===== config.mk =====
export PLATFORM = asap7
export DESIGN_NAME = uart_rx_deserializer
export DESIGN_NICKNAME = d
export VERILOG_FILES = /design/src/rtl/uart_rx_deserializer.sv
export SDC_FILE = /design/constraint.sdc
export NUM_CORES = 1
export LEC_CHECK = 0
export ABC_AREA = 1
export BUFFER_PORTS_ARGS = -buffer_cell BUFx2_ASAP7_75t_R
export CORE_MARGIN = 1
export CORE_UTILIZATION = 50
export CORNER = BC
export DETAILED_ROUTE_END_ITERATION = 10
export GPL_TIMING_DRIVEN = 0
export HOLD_SLACK_MARGIN = 2.0
export MAX_ROUTING_LAYER = M5
export PLACE_DENSITY = 0.7
export SLEW_MARGIN = 30
export SYNTH_ARGS = -nofsm -noshare
export SYNTH_HDL_FRONTEND = slang
export SYNTH_SLANG_ARGS = --single-unit
export TNS_END_PERCENT = 1

===== constraint.sdc =====
# times in ps, capacitances in fF
create_clock -name CLKip -period 200 [get_ports CLKip]
set_input_delay 30 -clock CLKip [delete_from_list [all_inputs] [get_ports CLKip]]
set_output_delay 30 -clock CLKip [all_outputs]
set_load 1 [all_outputs]

===== src/rtl/uart_rx_deserializer.sv =====
// ---------------------------------------------------------------------------
// uart_rx_deserializer
//
// Oversampling UART receiver. It resynchronises the serial line, frames the
// start bit, DATA_WIDTH data bits (LSB first), an optional parity bit and the
// stop bit. Each good byte goes to the downstream receive FIFO with a
// single-cycle write strobe.
//
// Parameters
//   DATA_WIDTH   : data bits per frame (5..9)
//   CLKS_PER_BIT : CLKip cycles per serial bit (even, >= 4)
//   PARITY_EN    : 1 = a parity bit follows the data bits
//   PARITY_ODD   : 0 = even parity, 1 = odd parity (only with PARITY_EN=1)
//
// Ports
//   CLKip  in   system clock
//   RSTi   in   asynchronous active-low reset
//   RXi    in   serial line, idle high, asynchronous to CLKip
//   FULLi  in   downstream FIFO full, sampled only at the stop-bit sample
//   DATAo  out  last accepted byte, changes only when VALIDo is high
//   VALIDo out  one-cycle FIFO write strobe for DATAo
//   BUSYo  out  a frame is in progress (FSM not in IDLE, BREAK included)
//   PERRo  out  one-cycle pulse on parity error
//   FERRo  out  one-cycle pulse on framing error (stop bit sampled low)
//   OVRo   out  one-cycle pulse when a good byte is dropped on FULLi
// ---------------------------------------------------------------------------
module uart_rx_deserializer #(
    parameter int unsigned DATA_WIDTH   = 8,
    parameter int unsigned CLKS_PER_BIT = 16,
    parameter int unsigned PARITY_EN    = 0,
    parameter int unsigned PARITY_ODD   = 0
) (
    input  logic                  CLKip,
    input  logic                  RSTi,
    input  logic                  RXi,
    input  logic                  FULLi,
    output logic [DATA_WIDTH-1:0] DATAo,
    output logic                  VALIDo,
    output logic                  BUSYo,
    output logic                  PERRo,
    output logic                  FERRo,
    output logic                  OVRo
);

    localparam int unsigned CNT_W = $clog2(CLKS_PER_BIT);
    localparam int unsigned IDX_W = $clog2(DATA_WIDTH + 1);

    localparam logic [CNT_W-1:0] CNT_HALF = CNT_W'(CLKS_PER_BIT / 2 - 1);
    localparam logic [CNT_W-1:0] CNT_LAST = CNT_W'(CLKS_PER_BIT - 1);
    localparam logic [IDX_W-1:0] IDX_LAST = IDX_W'(DATA_WIDTH - 1);
    localparam logic             HAS_PAR  = (PARITY_EN != 0);
    localparam logic             ODD_PAR  = (PARITY_ODD != 0);

    typedef enum logic [2:0] {
        S_IDLE,
        S_START,
        S_DATA,
        S_PARITY,
        S_STOP,
        S_BREAK
    } state_t;

    state_t                state;
    logic [1:0]            sync;
    logic                  rx_s;
    logic [CNT_W-1:0]      cnt;
    logic [IDX_W-1:0]      idx;
    logic [DATA_WIDTH-1:0] shreg;
    logic                  perr_l;

    // Two-flop synchronizer; reset to the idle (high) line level so a reset
    // release never looks like a start edge.
    always_ff @(posedge CLKip or negedge RSTi) begin
        if (!RSTi) begin
            sync <= '1;
        end else begin
            sync <= {sync[0], RXi};
        end
    end

    assign rx_s = sync[1];

    // Receive FSM. BUSYo is registered, so every transition also loads the
    // busy level of the state being entered.
    always_ff @(posedge CLKip or negedge RSTi) begin
        if (!RSTi) begin
            state  <= S_IDLE;
            cnt    <= '0;
            idx    <= '0;
            shreg  <= '0;
            perr_l <= 1'b0;
            DATAo  <= '0;
            VALIDo <= 1'b0;
            BUSYo  <= 1'b0;
            PERRo  <= 1'b0;
            FERRo  <= 1'b0;
            OVRo   <= 1'b0;
        end else begin
            VALIDo <= 1'b0;
            PERRo  <= 1'b0;
            FERRo  <= 1'b0;
            OVRo   <= 1'b0;

            case (state)
                S_IDLE: begin
                    if (!rx_s) begin
                        state  <= S_START;
                        cnt    <= '0;
                        perr_l <= 1'b0;
                        BUSYo  <= 1'b1;
                    end
                end

                // Sample the middle of the start bit; a high level there is
                // a line glitch and is silently ignored.
                S_START: begin
                    if (cnt == CNT_HALF) begin
                        cnt <= '0;
                        if (!rx_s) begin
                            state <= S_DATA;
                            idx   <= '0;
                        end else begin
                            state <= S_IDLE;
                            BUSYo <= 1'b0;
                        end
                    end else begin
                        cnt <= cnt + CNT_W'(1);
                    end
                end

                // Counting starts from mid start bit, so each full bit period
                // lands in the middle of the next bit.
                S_DATA: begin
                    if (cnt == CNT_LAST) begin
                        cnt   <= '0;
                        shreg <= {rx_s, shreg[DATA_WIDTH-1:1]};
                        idx   <= idx + IDX_W'(1);
                        if (idx == IDX_LAST) begin
                            state <= HAS_PAR ? S_PARITY : S_STOP;
                        end
                    end else begin
                        cnt <= cnt + CNT_W'(1);
                    end
                end

                // Mismatch = received bit differs from XOR of data (^ odd).
                S_PARITY: begin
                    if (cnt == CNT_LAST) begin
                        cnt    <= '0;
                        perr_l <= rx_s ^ (^shreg) ^ ODD_PAR;
                        state  <= S_STOP;
                    end else begin
                        cnt <= cnt + CNT_W'(1);
                    end
                end

                // Outcome priority: framing, parity, overrun, good byte.
                S_STOP: begin
                    if (cnt == CNT_LAST) begin
                        cnt <= '0;
                        if (!rx_s) begin
                            FERRo <= 1'b1;
                            state <= S_BREAK;
                        end else begin
                            state <= S_IDLE;
                            BUSYo <= 1'b0;
                            if (perr_l) begin
                                PERRo <= 1'b1;
                            end else if (FULLi) begin
                                OVRo <= 1'b1;
                            end else begin
                                VALIDo <= 1'b1;
                                DATAo  <= shreg;
                            end
                        end
                    end else begin
                        cnt <= cnt + CNT_W'(1);
                    end
                end

                // Line stuck low after a framing error: wait quietly for idle.
                S_BREAK: begin
                    if (rx_s) begin
                        state <= S_IDLE;
                        BUSYo <= 1'b0;
                    end
                end

                default: begin
                    state <= S_IDLE;
                    cnt   <= '0;
                    BUSYo <= 1'b0;
                end
            endcase
        end
    end

endmodule


==> results.sh, run 1 <==
export IMPL_status="finished clean"
export IMPL_p_total_w=0.000904
export IMPL_coreArea_um2=54.7
export IMPL_ys_seq_area_share_pct=46.2
export IMPL_finalSetupTns_ps=0
export IMPL_viasPerCell=5.51
export IMPL_syn_to_final_growth_pct=19.7
export IMPL_wl_per_cell_um=1.27
export IMPL_h_tree_depth=2
export IMPL_clk_path_buf_depth=2
export IMPL_min_path_type="primary input to flip-flop"
export IMPL_irDropWorstVdd_mv=5.93
export IMPL_die_area_um2=91.7
export IMPL_port_buffers=16
export IMPL_path_max_fanout=6
export IMPL_cts_repair_resized=0
export IMPL_dp_hpwl_um=304
export IMPL_skew_ps=3.72
export IMPL_cp_start_kind="flip-flop"
export IMPL_antennaDiodeCount=0
export IMPL_dp_cells=296
export IMPL_synth_warnings=1
export IMPL_ant_nets=0
export IMPL_drcViolationCount=0
export IMPL_finalHoldViolations=0
export IMPL_grt_pass1_vias=1554
export IMPL_cp_arrival_ps=222
export IMPL_start_util_pct=52.5
export IMPL_numCtsBuffers=5
export IMPL_grt_pass1_wl_um=669
export IMPL_first_pass_iters=2
export IMPL_worst_slack_ps=5.99
export IMPL_die_w_um=9.58
export IMPL_crit_required_ps=228
export IMPL_finalSetupViolations=0
export IMPL_synth_cell_types=28
export IMPL_cts_sinks=35
export IMPL_grt_max_degree=36
export IMPL_finalCriticalPeriod_ps=194
export IMPL_cts_tree="done"
export IMPL_cts_clk_slew_worst_paths_ps=25
export IMPL_relSlewSlack_pct=65.3
export IMPL_drt_initial_drc_count=22
export IMPL_syn_inst=192
export IMPL_clock_latency_ps=38
export IMPL_fin_cells=311
export IMPL_p_leak_nw=18.1
export IMPL_dpl_worst_slack_ps=8.61
export IMPL_fillers=317
export IMPL_fmax_mhz=5150
export IMPL_place_congestion=0.537
export IMPL_io_pin_count=17
export IMPL_die_y_um=9.58
export IMPL_ys_ff_latch=35
export IMPL_avgSynthCellArea_um2=0.150
export IMPL_grt_ovfl_total=0
export IMPL_power_density_nw_per_um2=26300
export IMPL_syn_area_um2=28.7
export IMPL_slew_violations=0
export IMPL_rows=27
export IMPL_path_class="flip-flop to flip-flop"
export IMPL_grt_use_total_pct=7.44
export IMPL_endpoint_kind="flip-flop"
export IMPL_period_share_pct=97.0
export IMPL_layout_drive_gt1_share_pct=30.7
export IMPL_worstMarginPinSlew_ps=111
export IMPL_drt_total_wl_um=394
export IMPL_max_cap_violations=0
export IMPL_route_vias_total=1715
export IMPL_layout_nets=260
export IMPL_root_buffer="BUFx2"
[layer usage]
layer	wire, µm	track usage [%]	vias up
M7	0	-	-
M6	0	-	0
M5	9	1.81	0
M4	31	2.37	9
M3	197	11.3	49
M2	155	12.5	949
M1	-	-	708
[cell usage after synthesis]
master | count | share of area [%]
INVx3 | 2 | 0.51
BUFx6f | 3 | 1.5
AND3x2 | 1 | 0.36
BUFx2 | 2 | 0.51
AOI21x1 | 1 | 0.41
OAI21x1 | 22 | 8.9
AND2x2 | 4 | 1.2
NAND3x1 | 4 | 2.2
AND5x1 | 2 | 0.81
NAND2x1 | 10 | 3.0
AO21x1 | 16 | 4.9
OR2x2 | 2 | 0.61
NAND3x2 | 1 | 1.0
NAND2x2 | 7 | 3.6
XNOR2x2 | 1 | 0.56
INVx4 | 1 | 0.30
INVx2 | 5 | 1.0
OR3x1 | 8 | 2.4
OA21x2 | 6 | 2.1
AND4x1 | 2 | 0.71
NOR2x1 | 11 | 3.4
TIEHIx1 | 1 | 0.15
DFFASRHQNx1 | 35 | 46
OAI22x1 | 2 | 1.0
AND3x1 | 6 | 1.8
NOR2x2 | 5 | 2.5
INVx1 | 24 | 3.7
XOR2x2 | 8 | 4.5
[critical path: stages, from the launching register on]
cell and delay, ps:
DFFASRHQNx1 61, BUFx3 19, AND3x2 27, NAND2x1 14, NAND2x2 13, NOR2x2 14
INVx2 10, OAI21x1 10, NAND2x2 10
[sequential cells by signal, indices dropped and copies added (netlist names), 2 cells and up]
register	flops
DATAo	8
cnt	4
idx	4
shreg	8
state	3
sync	2
[repair_timing]
action	4_1_cts	5_1_grt
setup endpoints to repair	0	2
endpoints found under the hold margin	1	0
hold buffers	2	0
setup buffers	0	5
[area by class of cell]
cell class | count | area [µm²] | share of cell area, %
repair buffers | 23 | 1.75 | 5.09
tie cells | 35 | 1.53 | 4.45
flip-flops and latches | 35 | 13.3 | 38.6
clock inverters | 1 | 0.0729 | 0.212
well taps | 54 | 1.57 | 4.58
clock buffers | 7 | 0.773 | 2.25
plain buffers | 5 | 0.583 | 1.70
multi-input cells | 119 | 13.2 | 38.5
inverters | 32 | 1.57 | 4.58
[cell usage in the layout (no fill, tap or decap), types with 3 or more instances in the layout]
cell,count
AND2x2,4
AND3x1,6
AO21x1,16
BUFx2,25
BUFx3,5
BUFx6f,3
DFFASRHQNx1,35
INVx1,24
INVx2,5
INVx3,3
NAND2x1,10
NAND2x2,7
NAND3x1,4
NOR2x1,11
NOR2x2,5
OA21x2,6
OAI21x1,22
OR3x1,8
TIEHIx1,35
XOR2x2,8
[worst paths after layout]
check	from	endpoint	slack, ps	cells past startpoint
min in group asynchronous	RSTi	BUSYo$_DFFE_PN0P_	7	1
max in group asynchronous	RSTi	sync[1]$_DFF_PN1_	146	1
worst max-delay path	state[2]$_DFFE_PN0P_	state[0]$_DFFE_PN0P_	6	8
worst min register to register	sync[0]$_DFF_PN1_	sync[1]$_DFF_PN1_	32	1
worst min-delay path	FULLi	OVRo$_DFF_PN0_	7	2
worst max register to register	state[2]$_DFFE_PN0P_	state[0]$_DFFE_PN0P_	6	8
[kinds of logic after synthesis]
group           share of synthesized area, %
buf+inv                                 7.52
flops                                   46.2
compound gates                          17.4
simple gates                            23.7
other cells                            0.152
xor+xnor                                5.03
[stage by stage]
stage | hold WS, ps | util (%) | instance area (µm²)
finish | 6.70 | 62.8 | 34.4
detailed placement | 31.2 | 60.2 | 32.9
floorplan | 4.21 | - | 30.2
global placement | 31.1 | 60.2 | 32.9
CTS | 6.04 | 62.0 | 33.9
global route | 4.98 | 62.8 | 34.4
[report_power, final]
part | switching [W] | internal (W)
registers | 0.0000340 | 0.000225
logic | 0.000265 | 0.000198
clock network | 0.0000893 | 0.0000925
Power figures use the tool's default switching activity.
==> run 2: changes to the inputs <==
Settings changed: ABC_AREA 1 to unset.
==> run 2 against run 1 <==
- routed wire length up 12%
- clock power about the same
- final cell count grew 0.32%
- worst setup slack worse by 5.6 ps
==> results.sh, run 2 <==
export IMPL_regToRegSetupSlack_ps=0.4
export IMPL_finalSetupViolations=0
export IMPL_synth_most_common_cell="DFFASRHQNx1"
export IMPL_cp_arrival_ps=226
export IMPL_netlist_area_leader_share_pct=47.5
export IMPL_endpoint_kind="flip-flop"
export IMPL_irDropWorstVdd_mv=5.34
export IMPL_root_buffer="BUFx2"
export IMPL_clock_latency_ps=38
export IMPL_first_pass_iters=3
export IMPL_reg2reg_from="cnt[0]$_DFFE_PN0P_"
export IMPL_layout_nets=261
export IMPL_ys_ff_latch=35
export IMPL_r2r_end="DATAo[5]$_DFFE_PN0P_"
export IMPL_die_y_um=9.47
export IMPL_ys_seq_area_share_pct=47.5
export IMPL_fmax_mhz=5010
export IMPL_worstRegToRegCells=6
export IMPL_start_util_pct=51.8
export IMPL_place_congestion=0.521
export IMPL_die_w_um=9.47
export IMPL_layout_drive_gt1_share_pct=34.1
export IMPL_synth_cell_types=31
export IMPL_ant_nets=0
export IMPL_drcViolationCount=0
export IMPL_holdWs_ps=5.16
export IMPL_grt_max_degree=36
export IMPL_drt_initial_drc_count=31
export IMPL_dp_hpwl_um=320
export IMPL_top_regs="DATAo x8, shreg x8"
export IMPL_coreArea_um2=53.9
export IMPL_grt_ovfl_total=0
export IMPL_numCtsBuffers=5
export IMPL_syn_to_final_growth_pct=21.2
export IMPL_power_density_nw_per_um2=27600
export IMPL_h_tree_depth=2
export IMPL_finalCriticalPeriod_ps=200
export IMPL_path_max_fanout=8
export IMPL_worstMarginPinSlew_ps=118
export IMPL_finalHoldViolations=0
export IMPL_finalSetupTns_ps=0
export IMPL_grt_pass1_wl_um=746
export IMPL_syn_inst=191
export IMPL_drt_total_wl_um=441
export IMPL_ys_async_sr_fraction_pct=100
export IMPL_period_share_pct=99.8
export IMPL_grt_pass1_vias=1691
export IMPL_grt_use_total_pct=8.54
export IMPL_syn_area_um2=27.9
export IMPL_synth_ff_type="DFFASRHQNx1"
export IMPL_synthTopCellsByCount="DFFASRHQNx1 (35), INVx1 (28), NAND2x1 (17), OA21x2 (15), AND2x2 (10)"
export IMPL_cp_start_kind="flip-flop"
export IMPL_port_buffers=16
export IMPL_clk_path_buf_depth=2
export IMPL_p_leak_nw=17.2
export IMPL_min_path_type="primary input to asynchronous set/reset pin"
export IMPL_cts_clk_slew_worst_paths_ps=24
export IMPL_antennaDiodeCount=0
export IMPL_path_class="flip-flop to flip-flop"
export IMPL_mostFrequentLayoutCells="DFFASRHQNx1 (35), TIEHIx1 (35), BUFx2 (29), INVx1 (27), NAND2x1 (17)"
export IMPL_fin_cells=312
export IMPL_synth_warnings=1
export IMPL_cts_sinks=35
export IMPL_worst_slack_ps=0.436
export IMPL_status="finished clean"
export IMPL_die_area_um2=89.7
export IMPL_crit_required_ps=226
export IMPL_viasPerCell=5.86
export IMPL_route_vias_total=1829
export IMPL_cts_tree="done"
export IMPL_slew_violations=0
export IMPL_rsz0062_at_grt="yes"
export IMPL_avgSynthCellArea_um2=0.146
export IMPL_rows=27
export IMPL_max_cap_violations=0
export IMPL_dp_cells=295
export IMPL_io_pin_count=17
export IMPL_dpl_worst_slack_ps=-18.9
export IMPL_yosys_top_cells_area="DFFASRHQNx1 (48%), OA21x2 (5.5%), NAND2x1 (5.3%)"
export IMPL_wl_per_cell_um=1.41
export IMPL_relSlewSlack_pct=63.2
export IMPL_skew_ps=3.36
export IMPL_yosysTopAreaCell="DFFASRHQNx1"
[run 2: cell count changes in the layout (fill, tap and decap cells not counted), moves of 7 or more]
cell	previous run	this run
OAI21x1	22	5
OA21x2	6	15
AO21x1	16	8
AOI21x1	1	9
NAND2x1	10	17
XOR2x2	8	1
[run 2: worst max-delay path by stage]
| stage | start | endpoint | cells after the start |
|---|---|---|---|
| 6_report | cnt[0]$_DFFE_PN0P_ | DATAo[5]$_DFFE_PN0P_ | 6 |
| 5_1_grt | cnt[0]$_DFFE_PN0P_ | DATAo[5]$_DFFE_PN0P_ | 6 |
| 4_1_cts | cnt[0]$_DFFE_PN0P_ | DATAo[0]$_DFFE_PN0P_ | 7 |
| 3_5_place_dp | cnt[1]$_DFFE_PN0P_ | DATAo[6]$_DFFE_PN0P_ | 6 |
| 3_3_place_gp | cnt[1]$_DFFE_PN0P_ | DATAo[6]$_DFFE_PN0P_ | 6 |
| 2_1_floorplan | cnt[1]$_DFFE_PN0P_ | DATAo[7]$_DFFE_PN0P_ | 6 |
[run 2: repair_timing]
action | CTS | global route
resized for setup | 1 | 6
setup buffers | 6 | 1
pin swaps | 2 | 4
hold endpoints to repair | 1 | 0
setup endpoints to repair | 18 | 17
hold buffers | 2 | 0
cloned | 0 | 1
[run 2: routing by layer]
| metal | vias up | routed length (µm) | track usage [%] |
|---|---|---|---|
| M7 | - | 0 | - |
| M6 | 0 | 0 | - |
| M5 | 0 | 9 | 1.93 |
| M4 | 11 | 36 | 2.31 |
| M3 | 76 | 214 | 12.6 |
| M2 | 1012 | 181 | 15.2 |
| M1 | 730 | - | - |
[run 2: cell families after synthesis]
group | count (synthesis) | share of synthesized area [%]
adder cells (fa/ha/maj) | 1 | 0.470
buffers and inverters | 38 | 8.20
other | 1 | 0.157
flip-flops | 35 | 47.5
XOR/XNOR | 8 | 4.60
AO/OA/AOI/OAI | 47 | 18.8
AND/OR/NAND/NOR | 61 | 20.3
[run 2: through the flow]
| step | utilization, % | total power (W) | instance area [µm²] |
|---|---|---|---|
| finish | 62.7 | 0.000934 | 33.8 |
| global route | 62.7 | 0.000969 | 33.8 |
| CTS | 62.5 | 0.000944 | 33.7 |
| detailed placement | 59.6 | 0.000745 | 32.1 |
| global placement | 59.6 | 0.000745 | 32.1 |
| floorplan | - | 0.000691 | 29.4 |
[run 2: area by class of cell]
type | instances | area (µm²)
Fill cell | 300 | 20.1
Buffer | 9 | 0.933
Clock buffer | 7 | 0.773
Sequential cell | 35 | 13.3
Inverter | 28 | 1.24
Clock inverter | 1 | 0.0729
Tap cell | 54 | 1.57
Multi-Input combinational cell | 117 | 12.3
Timing Repair Buffer | 26 | 2.10
Tie cell | 35 | 1.53
[run 2: critical path: stages, from the launching register on]
cell and delay [ps]:
DFFASRHQNx1 51, OR4x1 30, BUFx6f 16, OR5x1 39, NOR2x2 16, BUFx6f 17
OA21x2 15
[run 2: power by group]
group	internal, W	switching (W)	total [W]	leakage [nW]
clock	0.0000924	0.0000899	0.000182	0.647
combinational	0.000223	0.000234	0.000457	12.8
sequential	0.000251	0.0000429	0.000294	3.77
==> run 3: changes to the inputs <==
Settings changed: BUFFER_PORTS_ARGS -buffer_cell BUFx2_ASAP7_75t_R to unset, DONT_BUFFER_PORTS set to 1, PLACE_DENSITY 0.7 to 0.68.
==> run 3 against run 2 <==
- utilization shrank 1.3 points
- critical path type unchanged
- largest cell class unchanged
- first-iteration DRC count grew 65%
- highest routed layer unchanged
- sequential cell count is the same
- cell area shrank 2.1%
- critical path depth is the same
- clock skew shrank 0.25 ps
==> results.sh, run 3 (synthesis gave the netlist of run 2 again) <==
export IMPL_status="finished clean"
export IMPL_fillers=290
export IMPL_min_path_type="primary input to asynchronous set/reset pin"
export IMPL_fmax_mhz=5030
export IMPL_path_max_fanout=5
export IMPL_cts_clk_slew_worst_paths_ps=26
export IMPL_fin_cells=302
export IMPL_clk_path_buf_depth=2
export IMPL_route_vias_total=1804
export IMPL_finalHoldViolations=0
export IMPL_regToRegSetupSlack_ps=1
export IMPL_coreArea_um2=53.9
export IMPL_grt_use_total_pct=8.69
export IMPL_grt_pass1_vias=1659
export IMPL_drt_total_wl_um=447
export IMPL_endpoint_kind="flip-flop"
export IMPL_wl_per_cell_um=1.48
export IMPL_max_cap_violations=0
export IMPL_rows=27
export IMPL_ant_nets=0
export IMPL_finalSetupViolations=0
export IMPL_share_seq_of_total_power_pct=32.0
export IMPL_skew_ps=3.12
export IMPL_die_y_um=9.47
export IMPL_reg2reg_from="cnt[0]$_DFFE_PN0P_"
export IMPL_slew_violations=0
export IMPL_die_area_um2=89.7
export IMPL_syn_to_final_growth_pct=18.6
export IMPL_p_int_w=0.000545
export IMPL_layout_drive_gt1_share_pct=31.5
export IMPL_start_util_pct=51.8
export IMPL_worstMarginPinSlew_ps=114
export IMPL_rsz0062_at_grt="yes"
export IMPL_p_leak_nw=16.9
export IMPL_root_buffer="BUFx2"
export IMPL_swShare_pct=40.6
export IMPL_finalCriticalPeriod_ps=199
export IMPL_crit_required_ps=228
export IMPL_cts_sinks=35
export IMPL_top_regs="DATAo x8, shreg x8"
export IMPL_grt_max_degree=36
export IMPL_cts_tree="done"
export IMPL_antennaDiodeCount=0
export IMPL_dp_cells=279
export IMPL_grt_pass1_wl_um=756
export IMPL_io_pin_count=17
export IMPL_power_switching_w=0.000373
export IMPL_clock_latency_ps=39
export IMPL_worstRegToRegCells=6
export IMPL_period_share_pct=99.5
export IMPL_numCtsBuffers=5
export IMPL_irDropWorstVdd_mv=6.00
export IMPL_grt_ovfl_total=0
export IMPL_h_tree_depth=2
export IMPL_drt_initial_drc_count=51
export IMPL_mostFrequentLayoutCells="DFFASRHQNx1 (35), TIEHIx1 (35), INVx1 (27), BUFx2 (19), NAND2x1 (17)"
export IMPL_die_w_um=9.47
export IMPL_drcViolationCount=0
export IMPL_cp_start_kind="flip-flop"
export IMPL_dp_hpwl_um=309
export IMPL_clockPowerShare_pct=18.7
export IMPL_power_density_nw_per_um2=27700
export IMPL_place_congestion=0.512
export IMPL_port_buffers=0
export IMPL_r2r_end="DATAo[7]$_DFFE_PN0P_"
export IMPL_relSlewSlack_pct=64.5
export IMPL_final_util_pct=61.4
export IMPL_first_pass_iters=3
export IMPL_layout_nets=251
export IMPL_p_comb_share_pct=49.3
export IMPL_path_class="flip-flop to flip-flop"
export IMPL_viasPerCell=5.97
export IMPL_cp_arrival_ps=226
run 3: cell count changes in the layout (fill, tap and decap cells not counted), sizes merged:
cell,previous run,this run
BUF,42,31
INV,29,30
run 3: worst max-delay path by stage:
stage                       startpoint              endpoint  slack [ps]
finish              cnt[0]$_DFFE_PN0P_  DATAo[7]$_DFFE_PN0P_           1
global route        cnt[0]$_DFFE_PN0P_  DATAo[4]$_DFFE_PN0P_          -3
CTS                 cnt[0]$_DFFE_PN0P_  DATAo[7]$_DFFE_PN0P_          -7
detailed placement  cnt[1]$_DFFE_PN0P_  DATAo[0]$_DFFE_PN0P_         -18
global placement    cnt[1]$_DFFE_PN0P_  DATAo[0]$_DFFE_PN0P_         -18
floorplan           cnt[1]$_DFFE_PN0P_  DATAo[7]$_DFFE_PN0P_          -9
run 3: cell type report:
class,instances,area [µm²],area share [%]
inverters,28,1.24,3.74
flip-flops and latches,35,13.3,40.1
clock buffers,6,0.598,1.80
multi-input cells,117,12.3,37.3
clock inverters,2,0.175,0.528
well taps,54,1.57,4.75
tie cells,35,1.53,4.62
plain buffers,9,0.919,2.77
repair buffers,16,1.47,4.45
run 3: power groups by stage:
stage                     clock network, W  registers [W]  logic, W
after floorplan                          0       0.000299  0.000392
after global placement                   0       0.000305  0.000426
after detailed placement                 0       0.000305  0.000427
after CTS                         0.000173       0.000292  0.000461
after global routing              0.000181       0.000298  0.000474
final                             0.000172       0.000294  0.000453
run 3: stage by stage:
| step | setup TNS (ps) | hold WS, ps | setup slack [ps] | power [W] | instance area, µm² |
|---|---|---|---|---|---|
| 2_1_floorplan | -72.2 | 4.21 | -9.03 | 0.000691 | 29.4 |
| 3_3_place_gp | -148 | 13.7 | -17.8 | 0.000731 | 31.0 |
| 3_5_place_dp | -153 | 13.7 | -18.5 | 0.000732 | 31.0 |
| 4_1_cts | -59.8 | 2.43 | -6.88 | 0.000927 | 33.0 |
| 5_1_grt | -19.9 | 8.28 | -3.24 | 0.000954 | 33.1 |
| 6_report | 0 | 7.32 | 1.04 | 0.000919 | 33.1 |
run 3: worst max-delay path: stages (launching register included):
cell         delay, ps
DFFASRHQNx1         51
OR4x1               30
BUFx6f              15
OR5x1               40
NOR2x2              17
BUFx6f              17
OA21x2              15
run 3: metal layers:
layer	global-route usage [%]	vias up	routed length (µm)
M2	16.4	992	189
M6	-	0	0
M7	-	-	0
M1	-	710	-
M4	2.13	11	38
M3	12.5	91	210
M5	1.59	0	8
run 3: timing repair:
item | CTS | global route
hold buffers | 6 | 1
setup buffers | 7 | 1
endpoints found under the setup margin | 18 | 14
gates cloned | 1 | 0
resized for setup | 4 | 3
pin swaps | 5 | 5
hold endpoints to repair | 37 | 1
